Note: the PDK is modified. The flow below ran on ASAP7 with modified .lib files, in which the cells' delays, pin capacitances and power were randomly rescaled. The results are therefore not those of the original ASAP7. The other PDK files (.lef, .gds, wire RC) are unchanged.

`src/rtl/txt_raster.sv`:
```
// Text-mode rasteriser: per scanline/cell fetches code then glyph row, writes CELL_W pixels; 3+CELL_W cycles per cell.
// fb_ready low stalls DRAW with outputs held; optional flash phase counter under `TXT_FLASH_EN.
module txt_raster #(
    parameter int          COLS      = 40,
    parameter int          ROWS      = 24,
    parameter int          CELL_W    = 7,
    parameter int          CELL_H    = 8,
    parameter logic [15:0] TXT_BASE  = 16'h400,
    parameter int          ADDR_MODE = 1,
    parameter int          FB_AW     = 16,
    parameter int          PIX_W     = 24,
    parameter logic [PIX_W-1:0] FG   = 24'hFFFFFF,
    parameter logic [PIX_W-1:0] BG   = 24'h000000,
    parameter int          FLASH_FR  = 16
) (
    input  logic                          clk,
    input  logic                          reset,
    input  logic                          start,
    output logic                          busy,
    output logic                          done,
    output logic [15:0]                   txt_adr,
    input  logic [7:0]                    txt_q,
    output logic [8+$clog2(CELL_H)-1:0]   crom_adr,
    input  logic [7:0]                    crom_q,
    output logic                          fb_we,
    output logic [FB_AW-1:0]              fb_adr,
    output logic [PIX_W-1:0]              fb_d,
    input  logic                          fb_ready
);
    localparam int NLINES = ROWS * CELL_H;
    localparam int COL_W  = (COLS > 1) ? $clog2(COLS) : 1;
    localparam int Y_W    = (NLINES > 1) ? $clog2(NLINES) : 1;
    localparam int DX_W   = (CELL_W > 1) ? $clog2(CELL_W) : 1;
    localparam int CA_W   = 8 + $clog2(CELL_H);

    typedef enum logic [2:0] {S_IDLE, S_TADR, S_TCAP, S_GCAP, S_DRAW, S_DONE} state_t;

    state_t           state_q, state_d;
    logic [COL_W-1:0] col_q, col_d;
    logic [Y_W-1:0]   y_q, y_d;
    logic [DX_W-1:0]  dx_q, dx_d;
    logic [7:0]       code_q, code_d;
    logic [7:0]       glyph_q, glyph_d;
    logic             dx_last, col_last, y_last;
    logic             flash_inv, inv;
    logic [31:0]      row, dot_y;

`ifdef TXT_FLASH_EN
    localparam int FR_W = (FLASH_FR > 1) ? $clog2(FLASH_FR) : 1;
    logic [FR_W-1:0]  frm_q, frm_d;
    logic             phase_q, phase_d;

    // Phase only changes in DONE, so it is constant for the whole of a frame.
    always_comb begin
        frm_d   = frm_q;
        phase_d = phase_q;
        if (state_q == S_DONE) begin
            if (frm_q == FR_W'(FLASH_FR - 1)) begin
                frm_d   = '0;
                phase_d = ~phase_q;
            end else begin
                frm_d = frm_q + FR_W'(1);
            end
        end
    end

    always_ff @(posedge clk or negedge reset) begin
        if (!reset) begin
            frm_q   <= '0;
            phase_q <= 1'b0;
        end else begin
            frm_q   <= frm_d;
            phase_q <= phase_d;
        end
    end

    assign flash_inv = phase_q;
`else
    assign flash_inv = 1'b1;
`endif

    assign dx_last  = (dx_q == DX_W'(CELL_W - 1));
    assign col_last = (col_q == COL_W'(COLS - 1));
    assign y_last   = (y_q == Y_W'(NLINES - 1));
    assign row      = 32'(y_q) / CELL_H;
    assign dot_y    = 32'(y_q) % CELL_H;

    always_comb begin
        if (code_q[7])      inv = 1'b0;
        else if (code_q[6]) inv = flash_inv;
        else                inv = 1'b1;
    end

    always_ff @(posedge clk or negedge reset) begin
        if (!reset) state_q <= S_IDLE;
        else        state_q <= state_d;
    end

    always_comb begin
        state_d = state_q;
        case (state_q)
            S_IDLE: if (start) state_d = S_TADR;
            S_TADR: state_d = S_TCAP;
            S_TCAP: state_d = S_GCAP;
            S_GCAP: state_d = S_DRAW;
            S_DRAW: if (fb_ready && dx_last) state_d = (col_last && y_last) ? S_DONE : S_TADR;
            S_DONE: state_d = S_IDLE;
            default: state_d = S_IDLE;
        endcase
    end

    always_comb begin
        col_d   = col_q;
        y_d     = y_q;
        dx_d    = dx_q;
        code_d  = code_q;
        glyph_d = glyph_q;
        if (state_q == S_TCAP) code_d = txt_q;
        if (state_q == S_GCAP) glyph_d = inv ? ~crom_q : crom_q;
        if (state_q == S_DRAW && fb_ready) begin
            if (dx_last) begin
                dx_d = '0;
                if (col_last) begin
                    col_d = '0;
                    y_d   = y_last ? '0 : y_q + Y_W'(1);
                end else begin
                    col_d = col_q + COL_W'(1);
                end
            end else begin
                dx_d = dx_q + DX_W'(1);
            end
        end
    end

    always_ff @(posedge clk or negedge reset) begin
        if (!reset) begin
            col_q   <= '0;
            y_q     <= '0;
            dx_q    <= '0;
            code_q  <= '0;
            glyph_q <= '0;
        end else begin
            col_q   <= col_d;
            y_q     <= y_d;
            dx_q    <= dx_d;
            code_q  <= code_d;
            glyph_q <= glyph_d;
        end
    end

    // Outputs are zero outside their owning state so idle/reset values are all-zero.
    always_comb begin
        busy     = (state_q == S_TADR) || (state_q == S_TCAP) ||
                   (state_q == S_GCAP) || (state_q == S_DRAW);
        done     = (state_q == S_DONE);
        fb_we    = (state_q == S_DRAW);
        txt_adr  = '0;
        crom_adr = '0;
        fb_adr   = '0;
        fb_d     = '0;
        if (state_q == S_TADR) begin
            if (ADDR_MODE == 1)
                txt_adr = 16'(32'(TXT_BASE) + 128 * (row % 8) + 40 * (row / 8) + 32'(col_q));
            else
                txt_adr = 16'(32'(TXT_BASE) + row * COLS + 32'(col_q));
        end
        if (state_q == S_TCAP) crom_adr = CA_W'(32'(txt_q) * CELL_H + dot_y);
        if (state_q == S_DRAW) begin
            fb_adr = FB_AW'(32'(y_q) * (COLS * CELL_W) + 32'(col_q) * CELL_W + 32'(dx_q));
            fb_d   = glyph_q[3'(32'(CELL_W - 1) - 32'(dx_q))] ? FG : BG;
        end
    end
endmodule

```
`config.mk`:
```
export PLATFORM = asap7
export DESIGN_NAME = txt_raster
export DESIGN_NICKNAME = d
export VERILOG_FILES = /design/src/rtl/txt_raster.sv
export SDC_FILE = /design/constraint.sdc
export NUM_CORES = 1
export LEC_CHECK = 0
export BUFFER_PORTS_ARGS = -buffer_cell BUFx2_ASAP7_75t_R
export CORE_MARGIN = 1
export CORE_UTILIZATION = 45
export CORNER = TC
export DETAILED_ROUTE_END_ITERATION = 10
export PLACE_DENSITY = 0.7
export SYNTH_ARGS = -nofsm -noshare
export SYNTH_HDL_FRONTEND = slang
export SYNTH_SLANG_ARGS = --single-unit
export TC_NLDM_LIB_FILES = /design/modified/asap7sc7p5t_AO_RVT_TT_nldm_211120.lib /design/modified/asap7sc7p5t_INVBUF_RVT_TT_nldm_220122.lib /design/modified/asap7sc7p5t_OA_RVT_TT_nldm_211120.lib /design/modified/asap7sc7p5t_SIMPLE_RVT_TT_nldm_211120.lib /design/modified/asap7sc7p5t_SEQ_RVT_TT_nldm_220123.lib
```
`constraint.sdc`:
```
# times in ps, capacitances in fF
create_clock -name clk -period 1270 [get_ports clk]
set_input_delay 254 -clock clk [delete_from_list [all_inputs] [get_ports clk]]
set_output_delay 254 -clock clk [all_outputs]
set_load 5 [all_outputs]
```
`asap7_excerpts/config.mk`:
```
# Excerpt of asap7/config.mk
# A value set with ?= is a default, which the design's own settings replace.
export DONT_USE_CELLS          = *x1p*_ASAP7* *xp*_ASAP7*
export DONT_USE_CELLS          += SDF* ICG*
export MIN_ROUTING_LAYER       ?= M2
export MIN_CLK_ROUTING_LAYER   ?= M4
export MAX_ROUTING_LAYER       ?= M7
```
`asap7_excerpts/tech.lef`:
```
# Excerpt of asap7/lef/asap7_tech_1x_201209.lef
LAYER M1
  TYPE ROUTING ;
  DIRECTION VERTICAL ;
  PITCH 0.036 ;
  WIDTH 0.018 ;
END M1
LAYER M2
  TYPE ROUTING ;
  DIRECTION HORIZONTAL ;
  WIDTH 0.018 ;
  PITCH 0.045 0.036 ;
END M2
LAYER M3
  TYPE ROUTING ;
  DIRECTION VERTICAL ;
  PITCH 0.036 ;
  WIDTH 0.018 ;
END M3
LAYER M4
  TYPE ROUTING ;
  DIRECTION HORIZONTAL ;
  PITCH 0.048 ;
  WIDTH 0.024 ;
END M4
LAYER M5
  TYPE ROUTING ;
  DIRECTION VERTICAL ;
  PITCH 0.048 ;
  WIDTH 0.024 ;
END M5
LAYER M6
  TYPE ROUTING ;
  DIRECTION HORIZONTAL ;
  PITCH 0.064 ;
  WIDTH 0.032 ;
END M6
LAYER M7
  TYPE ROUTING ;
  DIRECTION VERTICAL ;
  PITCH 0.064 ;
  WIDTH 0.032 ;
  TYPE ROUTING ;
  DIRECTION VERTICAL ;
END M7
# Excerpt of asap7/lef/asap7sc7p5t_28_R_1x_220121a.lef
SITE asap7sc7p5t
  CLASS CORE ;
  SIZE 0.054 BY 0.270 ;
END asap7sc7p5t
```
`asap7_excerpts/setRC.tcl`:
```
# Excerpt of asap7/setRC.tcl
# kohm/um and fF/um, for estimates until the routed wires are extracted.
set_layer_rc -layer M2 -resistance 4.62311E-02 -capacitance 1.84542E-01
set_layer_rc -layer M3 -resistance 3.63251E-02 -capacitance 1.53955E-01
set_layer_rc -layer M4 -resistance 2.03083E-02 -capacitance 1.89434E-01
set_layer_rc -layer M5 -resistance 1.93005E-02 -capacitance 1.71593E-01
set_layer_rc -layer M6 -resistance 1.18619E-02 -capacitance 1.76146E-01
set_layer_rc -layer M7 -resistance 1.25311E-02 -capacitance 1.47030E-01
set_wire_rc -signal -resistance 3.23151E-02 -capacitance 1.73323E-01
set_wire_rc -clock -resistance 5.13971E-02 -capacitance 1.44549E-01
```
`asap7_excerpts/modified/cells.lib`:
```
/* modified .lib: these are not the original PDK's values */
/* Excerpt of the modified library that the flow read. Cells: for some kinds of gate, the type with
   the most instances after synthesis of the first run. It also covers part of the worst setup path
   after synthesis of the first run. Delay tables are given for some arcs of that path, cut to the
   rows and columns near its slews and loads. Of an arc's conditions, only those that set its delay
   on the path are kept. Further tables are examples, with their first few index points only. All
   files have the units and conditions of the first. Everything else is left out. */
/* /design/modified/asap7sc7p5t_AO_RVT_TT_nldm_211120.lib (modified) */
library (asap7sc7p5t_AO_RVT_TT_nldm_211120) {
  delay_model : table_lookup;
  capacitive_load_unit (1,ff);
  leakage_power_unit : "1pW";
  time_unit : "1ps";
  voltage_unit : "1V";
  nom_voltage : 0.7;
  lu_table_template (delay_template_7x7_x1) {
    variable_1 : input_net_transition;
    variable_2 : total_output_net_capacitance;
  }
  cell (AO21x1_ASAP7_75t_R) {
    area : 0.08748;
    leakage_power () {
      value : 259.653;
    }
    pin (Y) {
      direction : output;
      function : "(A1 * A2) + (B)";
      max_capacitance : 46.08;
    }
    pin (A1) {
      direction : input;
      capacitance : 0.494862;
    }
    pin (A2) {
      direction : input;
      capacitance : 0.507318;
    }
    pin (B) {
      direction : input;
      capacitance : 0.507956;
    }
  }
  cell (AO221x1_ASAP7_75t_R) {
    area : 0.1458;
    pin (Y) {
      direction : output;
      function : "(A1 * A2) + (B1 * B2) + (C)";
      max_capacitance : 46.08;
      timing () {
        related_pin : "B2";
        timing_sense : positive_unate;
        timing_type : combinational;
        when : "(A1 * !A2 * B1 * !C)";
        cell_fall (delay_template_7x7_x1) {
          index_1 ("5, 10, 20, 40");
          index_2 ("1.44, 2.88, 5.76");
          values ( \
            "39.1661, 46.6591, 59.6615", \
            "40.727, 48.2268, 61.2224", \
            "44.3278, 51.8266, 64.8196", \
            "51.741, 59.2289, 72.2178" \
          );
        }
      }
    }
    pin (A1) {
      direction : input;
      capacitance : 0.42;
    }
    pin (A2) {
      direction : input;
      capacitance : 0.389469;
    }
    pin (B1) {
      direction : input;
      capacitance : 0.460874;
    }
    pin (B2) {
      direction : input;
      capacitance : 0.431609;
    }
    pin (C) {
      direction : input;
      capacitance : 0.428676;
    }
  }
}
/* /design/modified/asap7sc7p5t_INVBUF_RVT_TT_nldm_220122.lib (modified) */
library (asap7sc7p5t_INVBUF_RVT_TT_nldm_211120) {
  lu_table_template (delay_template_7x7_x1) {
    variable_1 : input_net_transition;
    variable_2 : total_output_net_capacitance;
  }
  cell (BUFx2_ASAP7_75t_R) {
    area : 0.0729;
    leakage_power () {
      value : 291.952;
    }
    pin (Y) {
      direction : output;
      function : "A";
      max_capacitance : 92.16;
      timing () {
        related_pin : "A";
        timing_sense : positive_unate;
        timing_type : combinational;
        cell_fall (delay_template_7x7_x1) {
          index_1 ("20, 40, 80, 160");
          index_2 ("2.88, 5.76");
          values ( \
            "30.3056, 36.1775", \
            "37.7664, 43.7374", \
            "48.0755, 54.3539", \
            "62.3814, 69.1146" \
          );
        }
      }
    }
    pin (A) {
      direction : input;
      capacitance : 0.560993;
    }
  }
  cell (INVx1_ASAP7_75t_R) {
    area : 0.04374;
    leakage_power () {
      value : 71.1107;
    }
    pin (Y) {
      direction : output;
      function : "!A";
      max_capacitance : 46.08;
      timing () {
        related_pin : "A";
        timing_sense : negative_unate;
        timing_type : combinational;
        cell_fall (delay_template_7x7_x1) {
          index_1 ("20, 40, 80");
          index_2 ("1.44, 2.88, 5.76");
          values ( \
            "11.7694, 16.1935, 24.3734", \
            "15.6839, 21.6332, 30.8431", \
            "20.8718, 29.213, 41.4854" \
          );
        }
      }
    }
    pin (A) {
      direction : input;
      capacitance : 0.595131;
    }
  }
}
/* /design/modified/asap7sc7p5t_OA_RVT_TT_nldm_211120.lib (modified) */
library (asap7sc7p5t_OA_RVT_TT_nldm_211120) {
  lu_table_template (delay_template_7x7_x1) {
    variable_1 : input_net_transition;
    variable_2 : total_output_net_capacitance;
  }
  cell (OA21x2_ASAP7_75t_R) {
    area : 0.10206;
    leakage_power () {
      value : 337.862;
    }
    pin (Y) {
      direction : output;
      function : "(A1 * B) + (A2 * B)";
      max_capacitance : 92.16;
    }
    pin (A1) {
      direction : input;
      capacitance : 0.64898;
    }
    pin (A2) {
      direction : input;
      capacitance : 0.684322;
    }
    pin (B) {
      direction : input;
      capacitance : 0.670005;
    }
  }
  cell (OA31x2_ASAP7_75t_R) {
    area : 0.2187;
    pin (Y) {
      direction : output;
      function : "(A1 * B1) + (A2 * B1) + (A3 * B1)";
      max_capacitance : 92.16;
      timing () {
        related_pin : "A3";
        timing_sense : positive_unate;
        timing_type : combinational;
        cell_fall (delay_template_7x7_x1) {
          index_1 ("20, 40");
          index_2 ("1.44, 2.88");
          values ( \
            "22.4943, 25.3548", \
            "26.6595, 29.604" \
          );
        }
      }
    }
    pin (A1) {
      direction : input;
      capacitance : 1.03165;
    }
    pin (A2) {
      direction : input;
      capacitance : 1.03699;
    }
    pin (A3) {
      direction : input;
      capacitance : 1.24446;
    }
    pin (B1) {
      direction : input;
      capacitance : 0.587106;
    }
  }
}
/* /design/modified/asap7sc7p5t_SIMPLE_RVT_TT_nldm_211120.lib (modified) */
library (asap7sc7p5t_SIMPLE_RVT_TT_nldm_211120) {
  lu_table_template (delay_template_7x7_x1) {
    variable_1 : input_net_transition;
    variable_2 : total_output_net_capacitance;
  }
  power_lut_template (power_template_7x7_x1) {
    variable_1 : input_transition_time;
    variable_2 : total_output_net_capacitance;
  }
  cell (AND2x2_ASAP7_75t_R) {
    area : 0.08748;
    leakage_power () {
      value : 292.083;
    }
    pin (Y) {
      direction : output;
      function : "(A * B)";
      max_capacitance : 92.16;
      timing () {
        related_pin : "A";
        timing_sense : positive_unate;
        timing_type : combinational;
        cell_rise (delay_template_7x7_x1) {
          index_1 ("5, 10, 20");
          index_2 ("1.44, 2.88, 5.76");
          values ( \
            "20.6027, 24.4018, 31.0024", \
            "21.8869, 25.6746, 32.3006", \
            "24.3346, 28.1157, 34.7249" \
          );
        }
      }
      internal_power () {
        related_pin : "B";
        rise_power (power_template_7x7_x1) {
          index_1 ("5, 10, 20");
          index_2 ("1.44, 2.88, 5.76");
          values ( \
            "0.159338, 0.166552, 0.173938", \
            "0.156261, 0.163395, 0.170951", \
            "0.150717, 0.154857, 0.161447" \
          );
        }
      }
    }
    pin (A) {
      direction : input;
      capacitance : 0.439827;
    }
    pin (B) {
      direction : input;
      capacitance : 0.478953;
    }
  }
  cell (FAx1_ASAP7_75t_R) {
    area : 0.20412;
    leakage_power () {
      value : 394.672;
    }
    pin (CON) {
      direction : output;
      function : "(!A * !B) + (!A * !CI) + (!B * !CI)";
      max_capacitance : 46.08;
      timing () {
        related_pin : "B";
        timing_sense : negative_unate;
        timing_type : combinational;
        when : "(A * !CI)";
        cell_fall (delay_template_7x7_x1) {
          index_1 ("40, 80, 160, 320");
          index_2 ("1.44, 2.88");
          values ( \
            "38.8148, 49.5404", \
            "50.7744, 64.6261", \
            "66.2679, 84.9638", \
            "86.0729, 110.54" \
          );
        }
      }
    }
    pin (SN) {
      direction : output;
      function : "(A * B * !CI) + (A * !B * CI) + (!A * B * CI) + (!A * !B * !CI)";
      max_capacitance : 46.08;
    }
    pin (A) {
      direction : input;
      capacitance : 1.66253;
    }
    pin (B) {
      direction : input;
      capacitance : 1.81701;
    }
    pin (CI) {
      direction : input;
      capacitance : 1.35996;
    }
  }
  cell (NAND2x1_ASAP7_75t_R) {
    area : 0.08748;
    leakage_power () {
      value : 181.559;
    }
    pin (Y) {
      direction : output;
      function : "(!A) + (!B)";
      max_capacitance : 46.08;
      timing () {
        related_pin : "A";
        timing_sense : negative_unate;
        timing_type : combinational;
        cell_rise (delay_template_7x7_x1) {
          index_1 ("5, 10, 20");
          index_2 ("0.72, 1.44, 2.88");
          values ( \
            "9.85825, 12.6742, 18.1667", \
            "11.4879, 14.3963, 19.8704", \
            "14.9632, 17.8168, 23.3587" \
          );
        }
      }
    }
    pin (A) {
      direction : input;
      capacitance : 0.970379;
    }
    pin (B) {
      direction : input;
      capacitance : 0.970524;
    }
  }
  cell (NOR2x1_ASAP7_75t_R) {
    area : 0.08748;
    leakage_power () {
      value : 151.816;
    }
    pin (Y) {
      direction : output;
      function : "(!A * !B)";
      max_capacitance : 46.08;
      timing () {
        related_pin : "A";
        timing_sense : negative_unate;
        timing_type : combinational;
        cell_rise (delay_template_7x7_x1) {
          index_1 ("5, 10");
          index_2 ("0.72, 1.44, 2.88");
          values ( \
            "8.07165, 10.5117, 15.3186", \
            "9.37932, 11.8386, 16.6705" \
          );
        }
      }
    }
    pin (A) {
      direction : input;
      capacitance : 1.17159;
    }
    pin (B) {
      direction : input;
      capacitance : 1.1901;
    }
  }
  cell (OR3x1_ASAP7_75t_R) {
    area : 0.08748;
    leakage_power () {
      value : 139.289;
    }
    pin (Y) {
      direction : output;
      function : "(A) + (B) + (C)";
      max_capacitance : 46.08;
    }
    pin (A) {
      direction : input;
      capacitance : 0.532358;
    }
    pin (B) {
      direction : input;
      capacitance : 0.497756;
    }
    pin (C) {
      direction : input;
      capacitance : 0.498013;
    }
  }
  cell (OR4x1_ASAP7_75t_R) {
    area : 0.10206;
    pin (Y) {
      direction : output;
      function : "(A) + (B) + (C) + (D)";
      max_capacitance : 46.08;
      timing () {
        related_pin : "C";
        timing_sense : positive_unate;
        timing_type : combinational;
        cell_fall (delay_template_7x7_x1) {
          index_1 ("5, 10, 20");
          index_2 ("2.88, 5.76");
          values ( \
            "59.2494, 73.2626", \
            "60.5785, 74.5926", \
            "63.1425, 77.1699" \
          );
        }
      }
    }
    pin (A) {
      direction : input;
      capacitance : 0.536558;
    }
    pin (B) {
      direction : input;
      capacitance : 0.496669;
    }
    pin (C) {
      direction : input;
      capacitance : 0.492999;
    }
    pin (D) {
      direction : input;
      capacitance : 0.510509;
    }
  }
  cell (TIEHIx1_ASAP7_75t_R) {
    area : 0.04374;
    leakage_power () {
      value : 2.35868;
    }
    pin (H) {
      direction : output;
      function : "1";
    }
  }
  cell (XNOR2x2_ASAP7_75t_R) {
    area : 0.16038;
    leakage_power () {
      value : 399.748;
    }
    pin (Y) {
      direction : output;
      function : "(A * B) + (!A * !B)";
      max_capacitance : 92.16;
      timing () {
        related_pin : "A";
        timing_sense : positive_unate;
        timing_type : combinational;
        when : "B";
        cell_rise (delay_template_7x7_x1) {
          index_1 ("5, 10");
          index_2 ("1.44, 2.88");
          values ( \
            "23.0144, 26.8985", \
            "24.2279, 28.1114" \
          );
        }
      }
      internal_power () {
        related_pin : "B";
        when : "!A";
        rise_power (power_template_7x7_x1) {
          index_1 ("5, 10");
          index_2 ("1.44, 2.88");
          values ( \
            "0.406444, 0.412949", \
            "0.403158, 0.409393" \
          );
        }
      }
    }
    pin (A) {
      direction : input;
      capacitance : 0.972655;
    }
    pin (B) {
      direction : input;
      capacitance : 0.940348;
    }
  }
}
/* /design/modified/asap7sc7p5t_SEQ_RVT_TT_nldm_220123.lib (modified) */
library (asap7sc7p5t_SEQ_RVT_TT_nldm_220123) {
  lu_table_template (delay_template_7x7) {
    variable_1 : input_net_transition;
    variable_2 : total_output_net_capacitance;
  }
  power_lut_template (passive_power_template_7x1) {
    variable_1 : input_transition_time;
  }
  cell (DFFASRHQNx1_ASAP7_75t_R) {
    area : 0.37908;
    leakage_power () {
      value : 528.056;
    }
    pin (QN) {
      direction : output;
      function : "IQN";
      max_capacitance : 46.08;
      timing () {
        related_pin : "CLK";
        timing_sense : non_unate;
        timing_type : rising_edge;
        cell_fall (delay_template_7x7) {
          index_1 ("5, 10");
          index_2 ("1.44, 2.88, 5.76");
          values ( \
            "84.8742, 98.1355, 117.742", \
            "87.3925, 100.66, 120.267" \
          );
        }
      }
    }
    pin (CLK) {
      direction : input;
      capacitance : 0.416609;
      internal_power () {
        when : "(!D * !RESETN * !SETN * !QN)";
        rise_power (passive_power_template_7x1) {
          index_1 ("5, 10, 20");
          values ( \
            "0.365809, 0.361828, 0.355142" \
          );
        }
      }
    }
    pin (D) {
      direction : input;
      capacitance : 0.505511;
    }
    pin (RESETN) {
      direction : input;
      capacitance : 0.665811;
    }
    pin (SETN) {
      direction : input;
      capacitance : 0.971505;
    }
    ff (IQN,IQNN) {
      clear : "!SETN";
      clocked_on : "CLK";
      next_state : "!D";
      preset : "!RESETN";
    }
  }
}
```
The following results are with the modified .lib, not the original.
Cells and area after synthesis of the first run, for the excerpt's cell types
Cells by type: BUFx2 (number 48, area 3.499 um^2); AND2x2 (number 45, area 3.937 um^2); INVx1 (number 40, area 1.750 um^2); OA21x2 (number 30, area 3.062 um^2); DFFASRHQNx1 (number 29, area 10.993 um^2); XNOR2x2 (number 29, area 4.651 um^2); AO21x1 (number 26, area 2.274 um^2); NAND2x1 (number 26, area 2.274 um^2); OR3x1 (number 20, area 1.750 um^2); FAx1 (number 15, area 3.062 um^2); OR4x1 (number 15, area 1.531 um^2); NOR2x1 (number 11, area 0.962 um^2); OA31x2 (number 3, area 0.656 um^2); AO221x1 (number 2, area 0.292 um^2); TIEHIx1 (number 1, area 0.044 um^2); other types (24) (number 114, area 13.764 um^2); total (number 454, area 54.500 um^2).

Worst setup path after synthesis of the first run, arc by arc
No wires, ideal clock.

Kind: register to output. Clock arrival at the launching flip-flop: 0.0 ps.

Arcs: DFFASRHQNx1 (arc CLK to QN, edges rise to fall, slew at the input 0.0 ps, fanout 2, output load 2.38 fF, arc delay 91.0 ps); BUFx2 (arc A to Y, edges fall to fall, slew at the input 50.4 ps, fanout 8, output load 5.45 fF, arc delay 45.8 ps); INVx1 (arc A to Y, edges fall to rise, slew at the input 26.7 ps, fanout 4, output load 3.95 fF, arc delay 24.5 ps); FAx1 (arc CI to SN, edges rise to rise, slew at the input 34.7 ps, fanout 1, output load 1.82 fF, arc delay 78.7 ps); FAx1 (arc B to CON, edges rise to fall, slew at the input 80.3 ps, fanout 1, output load 1.66 fF, arc delay 53.0 ps); FAx1 (arc CON to SN, edges fall to rise, slew at the input 59.8 ps, fanout 1, output load 0.60 fF, arc delay 30.0 ps); INVx1 (arc A to Y, edges rise to fall, slew at the input 51.9 ps, fanout 1, output load 1.82 fF, arc delay 19.0 ps); FAx1 (arc B to CON, edges fall to rise, slew at the input 21.1 ps, fanout 1, output load 1.36 fF, arc delay 38.4 ps); FAx1 (arc CI to CON, edges rise to fall, slew at the input 57.5 ps, fanout 3, output load 1.54 fF, arc delay 42.9 ps); OR2x2 (arc A to Y, edges fall to fall, slew at the input 52.0 ps, fanout 1, output load 0.39 fF, arc delay 39.9 ps); AO32x1 (arc B1 to Y, edges fall to fall, slew at the input 12.1 ps, fanout 2, output load 0.91 fF, arc delay 39.1 ps); AO221x1 (arc B2 to Y, edges fall to fall, slew at the input 17.5 ps, fanout 3, output load 1.96 fF, arc delay 46.2 ps); AO211x2 (arc A1 to Y, edges fall to fall, slew at the input 25.7 ps, fanout 6, output load 5.10 fF, arc delay 45.2 ps); OA31x2 (arc A3 to Y, edges fall to fall, slew at the input 31.1 ps, fanout 1, output load 0.49 fF, arc delay 22.9 ps); OR4x1 (arc C to Y, edges fall to fall, slew at the input 8.2 ps, fanout 1, output load 5.00 fF, arc delay 70.4 ps).

Data arrival time: 687.0 ps. Required time: 1016.0 ps. Setup slack: 329.0 ps.

The following results are with the modified .lib, not the original.
==> flow_summary.yaml, run 1 <==
clocking:
  clk_pin_slew_ps: 22
  clk_latency_ps: 62
  cts_setup_buffers: 0
  numCtsBuffers: 5
  root_buffer: "BUFx4"
  cts_sinks: 29
  postCtsHoldBufs: 0
  cts_tree: "done"
  cts_max_level: 2
  cts_max_path_buffers: 2
  post_cts_resize_count: 0
drt:
  drcViolationCount: 0
  drt_iter0_markers: 105
  wl_m4_um: 119
  vias_per_cell: 6.794
  drt-m2-wl_um: 454
  ant_nets: 0
  vias: 4131
  wirelength_mm: 1.171
  dr_wl_m3_um: 558
  avgRoutedWirePerCell_um: 1.926
  firstDrtPassIters: 3
die:
  chipWidth_um: 13.01
  io_pins: 90
  die_height_um: 13.01
  start_util_pct: 46.03
  die_area_um2: 169.1
  core_area_um2: 118.4
  row_count: 40
finish:
  num_antenna_cells: 0
  fin_nets: 562
  stdcell_area_um2: 61.44
  final_cell_mix: "BUFx2 (85), AND2x2 (45), INVx1 (40), OA21x2 (30)"
  mostFrequentLayoutCell: "BUFx2"
  drive_gt1_share_pct: 48.30
  finish.utilization_pct: 51.90
  area.growth.synth_to_final_pct: 12.73
power_and_ir_drop:
  cell_internal_pwr_mw: 0.1475
  ir_worst_vdd_uv: 2221
  switchingPower_mw: 0.1104
  leakage_nw: 111.2
  power.density_nw_per_um2: 4199
  switching_share_pct: 42.80
  p_clk_share_pct: 9.7
  power_frac_comb_pct: 66.1
  pwr-share-seq_pct: 24.3
timing:
  rsz0062_at_grt: "no"
  relSlewSlack_pct: 28.78
  max_clock_freq_mhz: 927.7
  setup_ws_ps: 192.0
  finalHoldViolCount: 0
  setup-violations-final: 0
  tns_ps: 0
  period_needed_ps: 1078
  tightest_slew_ps: 227.9
  fin_skew_ps: 3.037
  post-route-period-util_pct: 84.88
  slew_violations: 0
  whs_ps: 87.79
critical_path:
  path_cells: "FAx1 -> AND2x2 -> FAx1 -> OR4x1 -> AND5x1 -> AO221x2 -> AO32x1 -> NAND2x1 -> OA31x2 -> OR4x1 -> BUFx2"
  worstSetupStartpointType: "flop"
  cp.buffers_inverters: 1
  worstPathRequired_ps: 1016
  cp.arrival_ps: 824
  crit_slowest_cell: "FAx1"
  path_delay_family: "adder cells"
  cp_max_fo: 16
  critPathCaptureType: "output port"
  path_class: "reg -> out"
  slowest_delay_ps: 172
min_path:
  hold_path.class: "reg -> reg"
global_route:
  grt_util_all_layers_pct: 8.500
  grt_max_degree: 30
  grt_pass1_wl_mm: 1.878
  grt_pass1_vias: 3882
  grt-ovfl-total: 0
yosys:
  synth_top_flop_cell: "DFFASRHQNx1"
  synth_cell_types: 39
  synth-seq-cells: 29
  synth.largest_area_cell: "DFFASRHQNx1"
  ys_warn_count: 1
  async_reset_ff_share_pct: 100.0
  avgSynthCellArea_um2: 0.1200
  ys_seq_area_share_pct: 20.17
  synth_area_um2: 54.50
  synth_top_area_share_pct: 20.17
  syn_inst: 454
  synth_area_leaders: "DFFASRHQNx1 (20%), XNOR2x2 (8.5%), AND2x2 (7.2%)"
place:
  dpl-instance-area_um2: 60.59
  portBuffers: 85
  place_hpwl_um: 935.6
  place.gp.congestion: 0.5646
  pre_cts_slack_ps: 268.3
job:
  cap_violations: 0
outcome:
  status: "completed"
[worst paths after layout]
path                            depth (start not counted)                     end  slack, ps                    from
min in group asynchronous                               1      y_q[4]$_DFFE_PN0P_        192                   reset
max in group asynchronous                               1      y_q[6]$_DFFE_PN0P_       1037                   reset
worst max register to register                          8      y_q[4]$_DFFE_PN0P_        728  state_q[1]$_DFFE_PN0P_
worst min-delay path                                    2  glyph_q[0]$_DFFE_PN0P_         88  glyph_q[0]$_DFFE_PN0P_
worst min register to register                          2  glyph_q[0]$_DFFE_PN0P_         88  glyph_q[0]$_DFFE_PN0P_
worst max-delay path                                   11              fb_adr[15]        192      y_q[4]$_DFFE_PN0P_
[per-layer routing]
layer | up-vias | track usage [%] | part of all wire [%]
M1 | 1584 | - | -
M2 | 2273 | 19.85 | 39
M3 | 236 | 17.14 | 48
M4 | 38 | 2.106 | 10
M5 | 0 | 2.348 | 3.2
M6 | 0 | 0 | 0
M7 | - | 0 | 0
[state kept, by name (all words and copies together), names as in the netlist]
register and flops:
glyph_q 8, y_q 8, col_q 6, dx_q 3, state_q 3, code_q 1
[area by class of cell]
cell class                 count  area, um^2
timing repair buffer          88       6.459
clock inverter                 2      0.1604
tap                           80       2.333
multi-input combinational    328       37.47
fill                         669       56.95
sequential                    29       10.99
tie                           33       1.443
clock buffer                   6      0.6853
inverter                      42       1.895
[cell usage after synthesis (2+ instances only)]
master / n
AND2x2: 45
AND3x1: 25
AND4x1: 10
AND5x1: 4
AO211x2: 4
AO21x1: 26
AO221x1: 2
AO32x1: 2
AOI21x1: 3
BUFx2: 48
BUFx3: 3
BUFx6f: 2
DFFASRHQNx1: 29
FAx1: 15
INVx1: 40
MAJx2: 3
NAND2x1: 26
NOR2x1: 11
OA211x2: 8
OA21x2: 30
OA22x2: 3
OA31x2: 3
OAI21x1: 7
OR2x2: 9
OR3x1: 20
OR4x1: 15
XNOR2x2: 29
XOR2x2: 21
[power groups by stage]
stage / Clock [mW] / Combinational (mW) / Sequential, mW
2_1_floorplan: 0 / 0.155 / 0.0566
3_3_place_gp: 0 / 0.170 / 0.0635
3_5_place_dp: 0 / 0.171 / 0.0637
4_1_cts: 0.0255 / 0.171 / 0.0626
5_1_grt: 0.0264 / 0.177 / 0.0636
6_report: 0.0249 / 0.170 / 0.0627
[cells by family (layout without fill, tap and decap cells)]
family	Yosys count	count (layout)	synth area share (%)
buffers and inverters	95	138	10.91
DFF	29	29	20.17
and+or+nand+nor	166	166	27.66
adders and majority gates	18	18	6.340
AOI/OAI and AO/OA	93	93	19.72
xor gates and xnor gates	51	51	15.03
other	2	33	0.1605
[metrics by stage]
step / total power, mW / instances
after global routing: 0.2668 / 608
after floorplan: 0.2111 / 485
after global placement: 0.2331 / 600
final: 0.2580 / 608
after CTS: 0.2596 / 608
after detailed placement: 0.2348 / 600
[tightest hold or removal path, stage by stage, from the launching register on]
cell,delay [ps]
DFFASRHQNx1,87
NAND2x1,12
OA21x2,13
(Power assumes the default switching activity.)
==> run 2, diff against run 1 <==
--- a/config.mk
+++ b/config.mk
@@ -10,7 +10,7 @@
 export CORE_UTILIZATION = 45
 export CORNER = TC
 export DETAILED_ROUTE_END_ITERATION = 10
-export PLACE_DENSITY = 0.7
+export PLACE_DENSITY = 0.72
 export SYNTH_ARGS = -nofsm -noshare
 export SYNTH_HDL_FRONTEND = slang
 export SYNTH_SLANG_ARGS = --single-unit
==> constraint.sdc (replaced) <==
# times in ps, capacitances in fF
create_clock -name clk -period 930 [get_ports clk]
set_input_delay 186 -clock clk [delete_from_list [all_inputs] [get_ports clk]]
set_output_delay 186 -clock clk [all_outputs]
set_load 5 [all_outputs]
The following results are with the modified .lib, not the original.
==> flow_summary.yaml, run 2 (synthesis gave the netlist of run 1 again) <==
drt:
  ant_nets: 0
  dr_wl_m3_um: 560
  avgRoutedWirePerCell_um: 1.791
  wl_m4_um: 131
  vias: 4174
  drcViolationCount: 0
  firstDrtPassIters: 4
  drt-m2-wl_um: 394
  wirelength_mm: 1.125
  vias_per_cell: 6.646
  drt_iter0_markers: 155
critical_path:
  slowest_delay_ps: 99
  path_cells: "INVx2 -> FAx1 -> FAx1 -> INVx1 -> FAx1 -> FAx1 -> OR2x2 -> AO32x1 -> AO221x1 -> AO211x2 -> OA31x2 -> OR4x1 -> BUFx3"
  cp_max_fo: 6
  worstPathRequired_ps: 744
  cpMostUsedCell: "FAx1"
  critPathCaptureType: "output port"
  crit_slowest_cell: "DFFASRHQNx1"
  reg2reg_depth: 8
  path_class: "reg -> out"
  worstSetupStartpointType: "flop"
  cp.arrival_ps: 747
power_and_ir_drop:
  pwr-share-seq_pct: 22.2
  leakage_nw: 120.7
  p_clk_share_pct: 9.3
  ir_worst_vdd_uv: 2055
  cell_internal_pwr_mw: 0.2138
  power_frac_comb_pct: 68.5
  switchingPower_mw: 0.1514
  switching_share_pct: 41.45
  power.density_nw_per_um2: 5757
global_route:
  grt_pass1_wl_mm: 1.836
  grt_util_all_layers_pct: 8.213
  grt-ovfl-total: 0
  grt_max_degree: 30
  grt_pass1_vias: 4070
finish:
  num_antenna_cells: 0
  drive_gt1_share_pct: 50.55
  fin_nets: 582
  mostFrequentLayoutCell: "BUFx2"
  area.growth.synth_to_final_pct: 16.45
  finish.utilization_pct: 53.61
  reg_top3: "glyph_q (8), y_q (8), col_q (6)"
  fillers: 643
  final_cell_mix: "BUFx2 (80), AND2x2 (45), INVx1 (38), OA21x2 (30)"
place:
  place.gp.congestion: 0.5793
  portBuffers: 85
  place_hpwl_um: 907.3
timing:
  period_needed_ps: 933.1
  relSlewSlack_pct: 39.12
  tns_ps: -3.056
  finalHoldViolCount: 0
  fin_skew_ps: 3.258
  slew_violations: 0
  setup-violations-final: 1
  max_clock_freq_mhz: 1072
  setup_ws_ps: -3.056
  rsz0062_at_grt: "yes"
  tightest_slew_ps: 194.8
  post-route-period-util_pct: 100.3
clocking:
  clk_pin_slew_ps: 22
  clk_latency_ps: 62
  cts_tree: "done"
  cts_max_path_buffers: 2
  root_buffer: "BUFx4"
  cts_max_level: 2
  cts_sinks: 29
  numCtsBuffers: 5
outcome:
  status: "finished, violations left"
  violations: "negative setup slack"
job:
  cap_violations: 0
die:
  io_pins: 90
  die_height_um: 13.01
  chipWidth_um: 13.01
  core_area_um2: 118.4
  row_count: 40
  start_util_pct: 46.03
  die_area_um2: 169.1
min_path:
  holdPathStages: 2
  hold_path.class: "reg -> reg"
[run 2: metrics by stage]
stage | cells | worst slack (ps) | hold slack, ps | power, mW | cell area, um^2
finish | 628 | -3.056 | 87.05 | 0.3654 | 63.47
global route | 628 | -26.93 | 88.96 | 0.3785 | 63.47
CTS | 621 | 2.976 | 87.56 | 0.3562 | 62.58
detailed placement | 613 | 61.60 | 88.21 | 0.3226 | 61.73
global placement | 613 | 75.20 | 88.14 | 0.3210 | 61.73
floorplan | 485 | 57.05 | 85.28 | 0.2882 | 55.86
[run 2: timing repair]
item | 4_1_cts | 5_1_grt
setup buffers | 0 | 7
pin swaps | 2 | 13
hold buffers | 0 | 0
hold endpoints to repair | 0 | 0
endpoints found under the setup margin | 2 | 5
resized for setup | 0 | 13
[run 2: area by class of cell]
class | count | area (um^2) | area share [%]
Clock buffer | 6 | 0.6853 | 1.080
Clock inverter | 2 | 0.1604 | 0.2527
Inverter | 42 | 1.925 | 3.032
Multi-Input combinational cell | 328 | 37.47 | 59.04
Sequential cell | 29 | 10.99 | 17.32
Tap cell | 80 | 2.333 | 3.676
Tie cell | 33 | 1.443 | 2.274
Timing Repair Buffer | 108 | 8.456 | 13.32
[run 2: path summary, 6_finish.rpt]
check,from,to,slack [ps]
max in group asynchronous,reset,y_q[3]$_DFFE_PN0P_,768
max reg2reg,state_q[1]$_DFFE_PN0P_,y_q[4]$_DFFE_PN0P_,392
max,col_q[1]$_DFFE_PN0P_,fb_adr[15],-3
min reg2reg,glyph_q[5]$_DFFE_PN0P_,glyph_q[5]$_DFFE_PN0P_,87
min,glyph_q[5]$_DFFE_PN0P_,glyph_q[5]$_DFFE_PN0P_,87
min in group asynchronous,reset,code_q[7]$_DFFE_PN0P_,128
[run 2: routing by layer]
metal / vias to the layer above / track usage (%) / part of all wire (%)
M7: - / 0 / 0
M2: 2248 / 17.97 / 35
M1: 1623 / - / -
M5: 0 / 2.397 / 3.4
M6: 0 / 0 / 0
M4: 44 / 2.560 / 12
M3: 259 / 17.08 / 50
[run 2: power by group through the flow]
stage | clock [mW] | sequential (mW) | combinational, mW
after floorplan | 0 | 0.0773 | 0.211
after global placement | 0 | 0.0820 | 0.239
after detailed placement | 0 | 0.0823 | 0.240
after CTS | 0.0342 | 0.0809 | 0.241
after global routing | 0.0354 | 0.0822 | 0.261
final | 0.0339 | 0.0811 | 0.250
[run 2: worst max-delay path: cells and delay by family, from the launching register on]
kind / cells / cell delay (ps)
AO/OA/AOI/OAI: 4 / 161
adder cells (fa/ha/maj): 4 / 260
AND/OR/NAND/NOR: 2 / 94
flip-flops: 1 / 99
buffers and inverters: 3 / 68
==> run 3, diff against run 2 <==
--- a/config.mk
+++ b/config.mk
@@ -6,11 +6,11 @@
 export NUM_CORES = 1
 export LEC_CHECK = 0
 export BUFFER_PORTS_ARGS = -buffer_cell BUFx2_ASAP7_75t_R
-export CORE_MARGIN = 1
-export CORE_UTILIZATION = 45
+export CORE_MARGIN = 0.5
+export CORE_UTILIZATION = 51
 export CORNER = TC
 export DETAILED_ROUTE_END_ITERATION = 10
-export PLACE_DENSITY = 0.72
+export PLACE_DENSITY = 0.8
 export SYNTH_ARGS = -nofsm -noshare
 export SYNTH_HDL_FRONTEND = slang
 export SYNTH_SLANG_ARGS = --single-unit
The following results are with the modified .lib, not the original.
==> flow_summary.yaml, run 3 (synthesis gave the netlist of run 1 again) <==
global_route:
  grt-ovfl-total: 0
  grt_max_degree: 30
  grt_pass1_wl_mm: 1.768
  grt_util_all_layers_pct: 10.51
  grt_pass1_vias: 4083
timing:
  tightest_slew_ps: 192.7
  setup-violations-final: 0
  slew_violations: 0
  setup_ws_ps: 14.60
  relSlewSlack_pct: 39.78
  post-route-period-util_pct: 98.43
  fin_skew_ps: 5.564
  finalHoldViolCount: 0
  period_needed_ps: 915.4
  max_clock_freq_mhz: 1092
  rsz0062_at_grt: "yes"
  tns_ps: 0
clocking:
  numCtsBuffers: 5
  cts_tree: "done"
  clk_pin_slew_ps: 32
  root_buffer: "BUFx2"
  clk_latency_ps: 58
  cts_sinks: 29
  cts_max_level: 2
  cts_max_path_buffers: 2
finish:
  num_antenna_cells: 0
  stdcell_area_um2: 63.10
  drive_gt1_share_pct: 50.37
  finish.utilization_pct: 59.94
  final_cells: 622
  mostFrequentLayoutCell: "BUFx2"
  fillers: 575
  fin_nets: 581
  reg_top3: "glyph_q (8), y_q (8), col_q (6)"
  area.growth.synth_to_final_pct: 15.78
  final_cell_mix: "BUFx2 (85), AND2x2 (45), INVx1 (38), OA21x2 (30)"
die:
  io_pins: 90
  core_area_um2: 105.3
  start_util_pct: 51.77
  row_count: 38
  die_height_um: 11.34
  die_area_um2: 128.5
  chipWidth_um: 11.34
critical_path:
  worstSetupStartpointType: "flop"
  path_class: "reg -> out"
  cp_max_fo: 6
  worstPathRequired_ps: 744
  slowest_delay_ps: 139
  path_cells: "FAx1 -> AND2x2 -> FAx1 -> OR4x1 -> AND5x1 -> AO221x2 -> AO32x1 -> NAND2x1 -> OA31x2 -> OR4x1 -> BUFx3"
  critPathCaptureType: "output port"
  crit_slowest_cell: "FAx1"
  cp.arrival_ps: 729
place:
  place_hpwl_um: 850.8
  place.gp.congestion: 0.5591
  dp_cells: 608
  portBuffers: 85
  pre_cts_slack_ps: 63.85
  dpl-instance-area_um2: 61.53
drt:
  vias: 4199
  wirelength_mm: 1.067
  drcViolationCount: 0
  ant_nets: 0
  drt_iter0_markers: 81
  avgRoutedWirePerCell_um: 1.715
  vias_per_cell: 6.751
  firstDrtPassIters: 4
outcome:
  status: "completed"
power_and_ir_drop:
  ir_worst_vdd_uv: 1490
  power.density_nw_per_um2: 5548
  leakage_nw: 120.7
min_path:
  hold_path.class: "reg -> reg"
job:
  cap_violations: 0
==> run 3: final timing paths <==
path                                         from                endpoint  slack, ps  depth (start not counted)
max reg2reg                state_q[1]$_DFFE_PN0P_      y_q[5]$_DFFE_PN0P_        380                          9
min reg2reg                glyph_q[6]$_DFFE_PN0P_  glyph_q[6]$_DFFE_PN0P_         86                          2
min in group asynchronous                   reset  glyph_q[6]$_DFFE_PN0P_        128                          1
max                            y_q[5]$_DFFE_PN0P_              fb_adr[15]         15                         11
max in group asynchronous                   reset      y_q[2]$_DFFE_PN0P_        762                          1
min                        glyph_q[6]$_DFFE_PN0P_  glyph_q[6]$_DFFE_PN0P_         86                          2
==> run 3: critical path, delay by kind of cell, from the launching register on <==
family	cells	cell delay, ps
simple gates	5	215
fa+ha+maj	2	199
flops	1	116
compound gates	3	111
buf+inv	1	30
==> run 3: report_power, final <==
group	internal, mW	switching, mW
clock network	0.0139	0.0125
registers	0.0669	0.0140
logic	0.120	0.123
total	0.201	0.149
==> run 3: routing by layer <==
metal / share of wire (%) / vias up / track usage, % / wire [um]
M3: 56 / 281 / 23.78 / 595
M4: 8.5 / 57 / 2.155 / 91
M1: - / 1621 / - / -
M7: 0 / - / 0 / 0
M6: 0 / 0 / 0 / 0
M2: 33 / 2240 / 22.34 / 354
M5: 2.4 / 0 / 2.360 / 26
==> run 3: stage by stage <==
| stage | power [mW] | hold WS, ps |
|---|---|---|
| 3_3_place_gp | 0.3190 | 88.41 |
| 6_report | 0.3501 | 85.51 |
| 5_1_grt | 0.3621 | 86.86 |
| 2_1_floorplan | 0.2882 | 85.28 |
| 3_5_place_dp | 0.3213 | 87.65 |
| 4_1_cts | 0.3471 | 85.22 |
==> run 3: cell type report <==
class / count / area (um^2) / share of cell area [%]
tie: 33 / 1.443 / 2.287
inverter: 42 / 1.925 / 3.050
sequential: 29 / 10.99 / 17.42
timing repair buffer: 107 / 8.427 / 13.35
clock buffer: 6 / 0.5395 / 0.8549
clock inverter: 1 / 0.08748 / 0.1386
multi-input combinational: 328 / 37.47 / 59.38
tap: 76 / 2.216 / 3.512
==> run 3: timing repair <==
| item | CTS | global route |
|---|---|---|
| setup endpoints to repair | 3 | 6 |
| setup buffers | 0 | 8 |
| hold buffers | 0 | 0 |
| pin swaps | 2 | 17 |
| gates resized for setup | 0 | 15 |
